File: config.mk
export PLATFORM = asap7
export DESIGN_NAME = window_counter_mc
export DESIGN_NICKNAME = d
export VERILOG_FILES = /design/src/rtl/window_counter_mc.sv
export SDC_FILE = /design/constraint.sdc
export NUM_CORES = 2
export LEC_CHECK = 0
export ABC_AREA = 1
export BUFFER_PORTS_ARGS = -buffer_cell BUFx2_ASAP7_75t_R
export CAP_MARGIN = 10
export CELL_PAD_IN_SITES_DETAIL_PLACEMENT = 0
export CELL_PAD_IN_SITES_GLOBAL_PLACEMENT = 1
export CORE_ASPECT_RATIO = 1.2
export CORE_UTILIZATION = 51
export CORNER = TC
export DETAILED_ROUTE_END_ITERATION = 10
export PLACE_DENSITY = 0.79
export SLEW_MARGIN = 20
export SYNTH_ARGS = -nofsm -noshare
export SYNTH_HDL_FRONTEND = slang
export SYNTH_SLANG_ARGS = --single-unit
File: constraint.sdc
# times in ps, capacitances in fF
create_clock -name sys_clk -period 850 [get_ports sys_clk]
set_input_delay 85 -clock sys_clk [delete_from_list [all_inputs] [get_ports sys_clk]]
set_output_delay 85 -clock sys_clk [all_outputs]
set_load 2 [all_outputs]
File: src/rtl/window_counter_mc.sv
// window_counter_mc: per-channel sliding-window event counter built from a ring of fixed-length bins.
// Optional per-channel threshold compare (threshold/above ports) is built when WINDOW_COUNTER_MC_THRESH_EN is defined.
module window_counter_mc #(
  parameter int CLK_FREQ_HZ    = 27_000_000,
  parameter int SAMPLE_TIME_MS = 10,
  parameter int SAMPLE_COUNT   = 100,
  parameter int NUM_CHANNELS   = 4,
  parameter int MAX_VALUE      = 4000,
  parameter int EDGE_MODE      = 0,
  localparam int SAMPLE_PERIOD = (CLK_FREQ_HZ/1000)*SAMPLE_TIME_MS,
  localparam int BIN_WIDTH     = $clog2(MAX_VALUE/SAMPLE_COUNT+1),
  localparam int COUNTER_WIDTH = $clog2(SAMPLE_COUNT*(2**BIN_WIDTH-1)+1)
) (
  input  logic                                  sys_clk,
  input  logic                                  reset,
  input  logic [NUM_CHANNELS-1:0]               enable,
  input  logic                                  clear,
`ifdef WINDOW_COUNTER_MC_THRESH_EN
  input  logic [COUNTER_WIDTH-1:0]              threshold,
  output logic [NUM_CHANNELS-1:0]               above,
`endif
  output logic [NUM_CHANNELS*COUNTER_WIDTH-1:0] counter,
  output logic                                  valid,
  output logic                                  updated,
  output logic [NUM_CHANNELS-1:0]               overflow
);

  localparam int TICK_W = (SAMPLE_PERIOD > 1) ? $clog2(SAMPLE_PERIOD) : 1;
  localparam int IDX_W  = $clog2(SAMPLE_COUNT);
  localparam logic [TICK_W-1:0]    TICK_LAST = TICK_W'(SAMPLE_PERIOD-1);
  localparam logic [IDX_W-1:0]     IDX_LAST  = IDX_W'(SAMPLE_COUNT-1);
  localparam logic [BIN_WIDTH-1:0] BIN_MAX   = '1;

  logic [TICK_W-1:0]       tick;
  logic [IDX_W-1:0]        idx;
  logic [NUM_CHANNELS-1:0] enable_q;
  logic [NUM_CHANNELS-1:0] evt;
  logic [NUM_CHANNELS-1:0] sat_hit;
  logic                    sample_end;
  logic [BIN_WIDTH-1:0]    bin      [NUM_CHANNELS];
  logic [BIN_WIDTH-1:0]    bin_nxt  [NUM_CHANNELS];
  logic [BIN_WIDTH-1:0]    ring     [SAMPLE_COUNT][NUM_CHANNELS];
  logic [COUNTER_WIDTH-1:0] sum_nxt [NUM_CHANNELS];

  function automatic logic [BIN_WIDTH-1:0] sat_inc(input logic [BIN_WIDTH-1:0] b,
                                                   input logic e);
    if (e && (b != BIN_MAX))
      return b + 1'b1;
    return b;
  endfunction

  // Drop the bin leaving the window and add the one entering it; one spare bit absorbs the
  // transient of subtract-then-add, the true result always fits COUNTER_WIDTH.
  function automatic logic [COUNTER_WIDTH-1:0] window_sum(input logic [COUNTER_WIDTH-1:0] cur,
                                                          input logic [BIN_WIDTH-1:0] oldest,
                                                          input logic [BIN_WIDTH-1:0] newest);
    logic [COUNTER_WIDTH:0] acc;
    logic [COUNTER_WIDTH:0] o;
    logic [COUNTER_WIDTH:0] w;
    o = '0;
    w = '0;
    o[BIN_WIDTH-1:0] = oldest;
    w[BIN_WIDTH-1:0] = newest;
    acc = {1'b0, cur} - o + w;
    return COUNTER_WIDTH'(acc);
  endfunction

  always_comb begin
    sample_end = (tick == TICK_LAST);
    evt        = (EDGE_MODE != 0) ? (enable & ~enable_q) : enable;
    for (int n = 0; n < NUM_CHANNELS; n++) begin
      bin_nxt[n] = sat_inc(bin[n], evt[n]);
      sat_hit[n] = evt[n] & (bin[n] == BIN_MAX);
      sum_nxt[n] = window_sum(counter[n*COUNTER_WIDTH +: COUNTER_WIDTH], ring[idx][n], bin_nxt[n]);
    end
  end

  // Single register stage: bins accumulate every cycle, window sum commits on sample_end.
  always_ff @(posedge sys_clk) begin
    if (reset || clear) begin
      tick     <= '0;
      idx      <= '0;
      enable_q <= '0;
      counter  <= '0;
      valid    <= 1'b0;
      updated  <= 1'b0;
      overflow <= '0;
`ifdef WINDOW_COUNTER_MC_THRESH_EN
      above    <= '0;
`endif
      for (int n = 0; n < NUM_CHANNELS; n++)
        bin[n] <= '0;
      for (int s = 0; s < SAMPLE_COUNT; s++)
        for (int n = 0; n < NUM_CHANNELS; n++)
          ring[s][n] <= '0;
    end else begin
      enable_q <= enable;
      updated  <= sample_end;
      overflow <= overflow | sat_hit;
      tick     <= sample_end ? '0 : tick + 1'b1;
      for (int n = 0; n < NUM_CHANNELS; n++)
        bin[n] <= sample_end ? '0 : bin_nxt[n];
      if (sample_end) begin
        for (int n = 0; n < NUM_CHANNELS; n++) begin
          ring[idx][n]                             <= bin_nxt[n];
          counter[n*COUNTER_WIDTH +: COUNTER_WIDTH] <= sum_nxt[n];
`ifdef WINDOW_COUNTER_MC_THRESH_EN
          above[n]                                 <= (sum_nxt[n] >= threshold);
`endif
        end
        idx <= (idx == IDX_LAST) ? '0 : idx + 1'b1;
        if (idx == IDX_LAST)
          valid <= 1'b1;
      end
    end
  end

endmodule
Yosys cells after proc, flatten, opt, wreduce, memory -nomap -nowiden
Memory sizes are Yosys's and may differ from the RTL's. A register that Yosys moved wholly into a read port is not among the register bits.
Cells that the tools add are included.
{"block": "word_totals", "input_bits": 7, "mem_count": 2, "register_bits": 84, "wordCells": 81, "ram_bits": 2424, "out_inout_bits": 58}
{"memory": "ring", "words": 100, "word_bits": 24, "rd": 1, "rd_clocked_by_memory_dff": 1, "write_ports": 100, "line_no": "42", "source": "logic [BIN_WIDTH-1:0] ring [SAMPLE_COUNT][NUM_CHANNELS];"}
{"memory": "bin", "words": 4, "word_bits": 6, "rd": 4, "rd_clocked_by_memory_dff": 0, "write_ports": 4, "line_no": "40", "source": "logic [BIN_WIDTH-1:0] bin [NUM_CHANNELS];"}
{"block": "classes", "n_eq_ne": 10, "n_reduce_logical": 8, "n_mux": 32, "bitwise_logic": 9, "addsub": 14}
{"operator": "$mux W6", "count": 16}
{"operator": "$add A13 B6 Y13", "count": 4}
{"operator": "$sub A13 B6 Y13", "count": 4}
{"operator": "$mux W7", "count": 4}
{"operator": "$add A6 B1 Y6 const B", "count": 4}
{"operator": "$eq A6 B6 Y1 const B", "count": 4}
{"operator": "$mux W24", "count": 1}
{"operator": "$ne A6 B6 Y1 const B", "count": 4}
{"operator": "$reduce_or A24 Y1", "count": 1}
{"operator": "$add A19 B1 Y19 const B", "count": 1}
{"operator": "$eq A19 B19 Y1 const B", "count": 1}
{"operator": "$mux W1", "count": 11}
{"operator": "$add A7 B1 Y7 const B", "count": 1}
{"operator": "$eq A7 B7 Y1 const B", "count": 1}
{"operator": "$and A1 B1 Y1", "count": 4}
{"operator": "$logic_and A1 B1 Y1", "count": 4}
{"operator": "$or A1 B1 Y1", "count": 4}
{"operator": "$or A4 B4 Y4", "count": 1}
{"operator": "$reduce_and A2 Y1", "count": 1}
{"operator": "$reduce_or A2 Y1", "count": 1}
{"operator": "$logic_or A1 B1 Y1", "count": 1}

Longest topological paths before layout
An unclocked memory read counts as a cell.
{"block": "depth", "ltp_word": 7, "mapped_depth": 31, "mapped_depth_nobuf": 25}

Worst setup path after synthesis
Ideal clock, no wire load.
{"block": "synth_path", "kind": "reg-to-reg", "start": "register with a tool-made name", "end": "register counter[12]", "path_stages_with_launch": 30, "path_slack_ps": 32.8, "required_time_ps": 831.6, "n_path_buf": 7, "synth_period_minus_slack_ps": 817.2, "setup_time_ps": 18.4, "arrival_ps": 798.7, "path_cell_list": "DFFHQNx1 BUFx6f INVx3 BUFx12f BUFx3 BUFx3 BUFx2 BUFx2 BUFx2 AO21x1 AO21x1 AO21x1 AO21x1 AO21x1 AO21x1 AO21x1 AND2x2 FAx1 FAx1 AO221x1 AND2x2 AO21x1 NAND2x1 OA21x2 NOR2x1 AND2x2 INVx1 AND3x1 AOI21x1 OA21x2"}
{"item": "to (signal, indexed assignment)", "line_no": "106", "source": "counter[n*COUNTER_WIDTH +: COUNTER_WIDTH] <= sum_nxt[n];"}
{"item": "to (decl)", "line_no": "22", "source": "output logic [NUM_CHANNELS*COUNTER_WIDTH-1:0] counter,"}

==> metrics.md <==
| Metric | Value |
|---|---|
| Run status | `complete, no violations` |
| Bufs on Longest Clock Path | `4` |
| Critical Path RT | `969 ps` |
| CTS tree | `built` |
| Slowest cell on crit path | `DFFHQNx3` |
| Post-Route WL | `61.67 mm` |
| CP Capture Type | `flip-flop` |
| Tightest Pin Transition | `294.6 ps` |
| Vias in the first global route | `132200` |
| Initial DRC count | `4102` |
| PnR worst setup slack | `12.18 ps` |
| Crit-path cells | `BUFx3 > BUFx6f > AO21x1 > AO21x1 > AO21x1 > AO21x1 > AO21x1 > AO21x2 > AO21x1 > AND2x2 > FAx1 > INVx1 > FAx1 > OR3x1 > NAND2x1 > AND2x2 > OA22x2 > INVx1 > OR3x1 > NAND2x1 > XOR2x2 > AO32x1` |
| Starting density of the core | `51.17%` |
| # IOs | `65` |
| Via count | `157000` |
| Most frequent cell after synthesis | `AO21x1` |
| Clock-pin transition on the worst setup and hold timing paths | `17 ps` |
| Worst skew pair latency | `133 ps` |
| Chip height | `72.93 um` |
| Drt first pass iters | `6` |
| CP Data Arrival Time | `957 ps` |
| H-tree depth | `4` |
| Synth top cells by count | `AO21x1, DFFHQNx1, NOR2x1` |
| First-pass GRT wire length | `86.32 mm` |
| Syn-to-layout area delta | `2.890%` |
| Synth Flop Type | `DFFHQNx1` |
| Pre-CTS setup slack | `7.906 ps` |
| HPWL Detailed | `37.34 mm` |
| Vias per inst | `9.335` |
| Hold Crit Class | `in2reg` |
| Num CTS Buffers | `170` |
| Routability cong. | `0.6034` |
| Cell Count, Final, Fillers Out | `16820` |
| CP Launch Type | `flip-flop` |
| R2r setup slk | `12 ps` |
| WS Path Type | `reg2reg` |
| FP Rows | `262` |
| # diodes | `0` |
| Max Slew Vio Count | `0` |
| Horiz. Die Dim | `61.11 um` |
| Peak supply drop | `3.360 mV` |
| Die ar. | `4457 um2` |
| Synthesized flop and latch total | `3187` |
| Synth top area share | `43.46%` |
| IO buf count | `64` |
| Clk sink count | `3187` |
| Core area | `4179 um2` |
| ANT nets after route | `0` |
| Worst rel slew slack | `7.943%` |
| Synthesized instance count | `16860` |
| Hold Fails Final Rpt | `0` |
| P per Cell Area | `3954 nW/um2` |
| Share of flip-flops with an asynchronous set or reset | `0%` |
| Tot GR Track Use | `15.79%` |
| CP Max Fanout | `68` |
| Delay of the slowest cell on the worst path | `94 ps` |
| Max Fclk | `1194 MHz` |
| Avg Synthesized Cell Area | `0.1269 um2` |
| Fin crit share | `98.57%` |
| Placed insts | `16500` |
| Clock root buffer | `BUFx16f` |
| Total gr overflow | `0` |
| Largest net degree at the start of global routing | `166` |
| Post-synthesis cell type count | `39` |
| Wire length per cell | `3.666 um` |
| Fillers | `21550` |
| Share of layout cells above drive strength 1 | `10.78%` |
| Most used cell, CP | `AO21x1` |
| Layout Nets | `15930` |
| Post-Syn Nets | `16890` |
| Remaining DRCs | `0` |
| YS warnings | `1` |
| Setup violations, final | `0` |
| Placed inst area | `2100 um2` |
| Synthesized cell area | `2138 um2` |
| Cell taking the most area after synthesis | `DFFHQNx1` |
| Top cells by area, synth | `DFFHQNx1, AO21x1, NOR2x1` |
| Clock skew | `16.21 ps` |
| Sequential-to-total area share from yosys stat | `43.46%` |
| Leak Pwr | `2.217 uW` |
| Min Tclk post-route | `837.8 ps` |
| Final instance area | `2200 um2` |
| Max cap viols | `0` |
==> state kept, by name (all words and copies together) (netlist names), named ones only <==
signal    count
bin          24
counter      52
idx           7
overflow      4
ring       3072
tick         19
updated       1
valid         1
==> metrics by stage <==
stage / hold WS, ps / util, % / power [uW] / TNS, ps
after global placement: 49.94 / 50.23 / 4769 / 0
after detailed placement: 50.52 / 50.26 / 4771 / 0
after floorplan: 49.03 / - / 4735 / 0
after global routing: 21.85 / 52.65 / 8809 / -0.1742
after CTS: 4.124 / 52.57 / 8694 / 0
final: 30.69 / 52.65 / 8700 / 0
==> worst max-delay path: cells and delay by family, from the launching register on <==
family	cells	cell delay [ps]
AND/OR/NAND/NOR	6	151
buffers and inverters	4	103
flip-flops	1	94
XOR/XNOR	1	27
AO/OA/AOI/OAI	9	278
adder cells (fa/ha/maj)	2	92
==> worst paths after layout <==
kind | startpoint | endpoint | cells past startpoint
worst min register to register | ring[11][13]$_SDFFCE_PN0P_ | ring[11][13]$_SDFFCE_PN0P_ | 1
worst max register to register | flip-flop | counter[23]$_SDFFE_PP0P_ | 22
worst min-delay path | clear | overflow[2]$_SDFF_PP0_ | 4
worst max-delay path | flip-flop | counter[23]$_SDFFE_PP0P_ | 22
==> placed cells by master (no fill, tap or decap), types with 287 or more instances in the layout <==
cell and instances:
NOR2x1 1857, NAND2x1 491, AO32x1 1160, BUFx3 385, OA21x2 420, AOI21x1 287, OAI21x1 290, OAI22x1 395
INVx1 1542, DFFHQNx1 3181, AO21x1 4612
==> logic make-up (layout without fill, tap and decap cells) <==
| family | count (synthesis) | after routing | share of synthesized area, % |
|---|---|---|---|
| flops | 3187 | 3187 | 43.46 |
| compound gates | 7375 | 7375 | 34.48 |
| simple gates | 2836 | 2836 | 11.77 |
| xor+xnor | 87 | 87 | 0.6525 |
| fa+ha+maj | 25 | 25 | 0.2352 |
| buf+inv | 3345 | 2524 | 9.406 |
==> cell type report <==
cell class              count  area, um2  share of cell area (%)
repair inverters            1    0.08748                0.003976
clock buffers             262      92.20                   4.191
clock inverters            43      4.389                  0.1995
repair buffers            663      74.40                   3.382
multi-input cells       10320       1008                   45.81
flip-flops and latches   3187      929.5                   42.25
inverters                1555      68.70                   3.123
well taps                 788      22.98                   1.044
==> layer usage <==
layer	wire (um)	global-route usage, %
M4	7676	3.652
M5	1754	2.804
M3	30970	33.83
M6	0	0
M7	21	0.04313
M2	21250	36.24
==> what timing repair did <==
action | 4_1_cts | 5_1_grt
hold buffers | 3 | 0
gates resized for setup | 0 | 1
setup buffers | 0 | 12
endpoints found under the setup margin | 0 | 5
endpoints found under the hold margin | 3 | 0
==> report_power, final <==
| group | switching [uW] | internal, uW |
|---|---|---|
| clock | 1640 | 2440 |
| combinational | 149 | 31.6 |
| sequential | 0.480 | 4440 |
| total | 1790 | 6910 |
No activity file was read; power rests on OpenSTA's default activity.
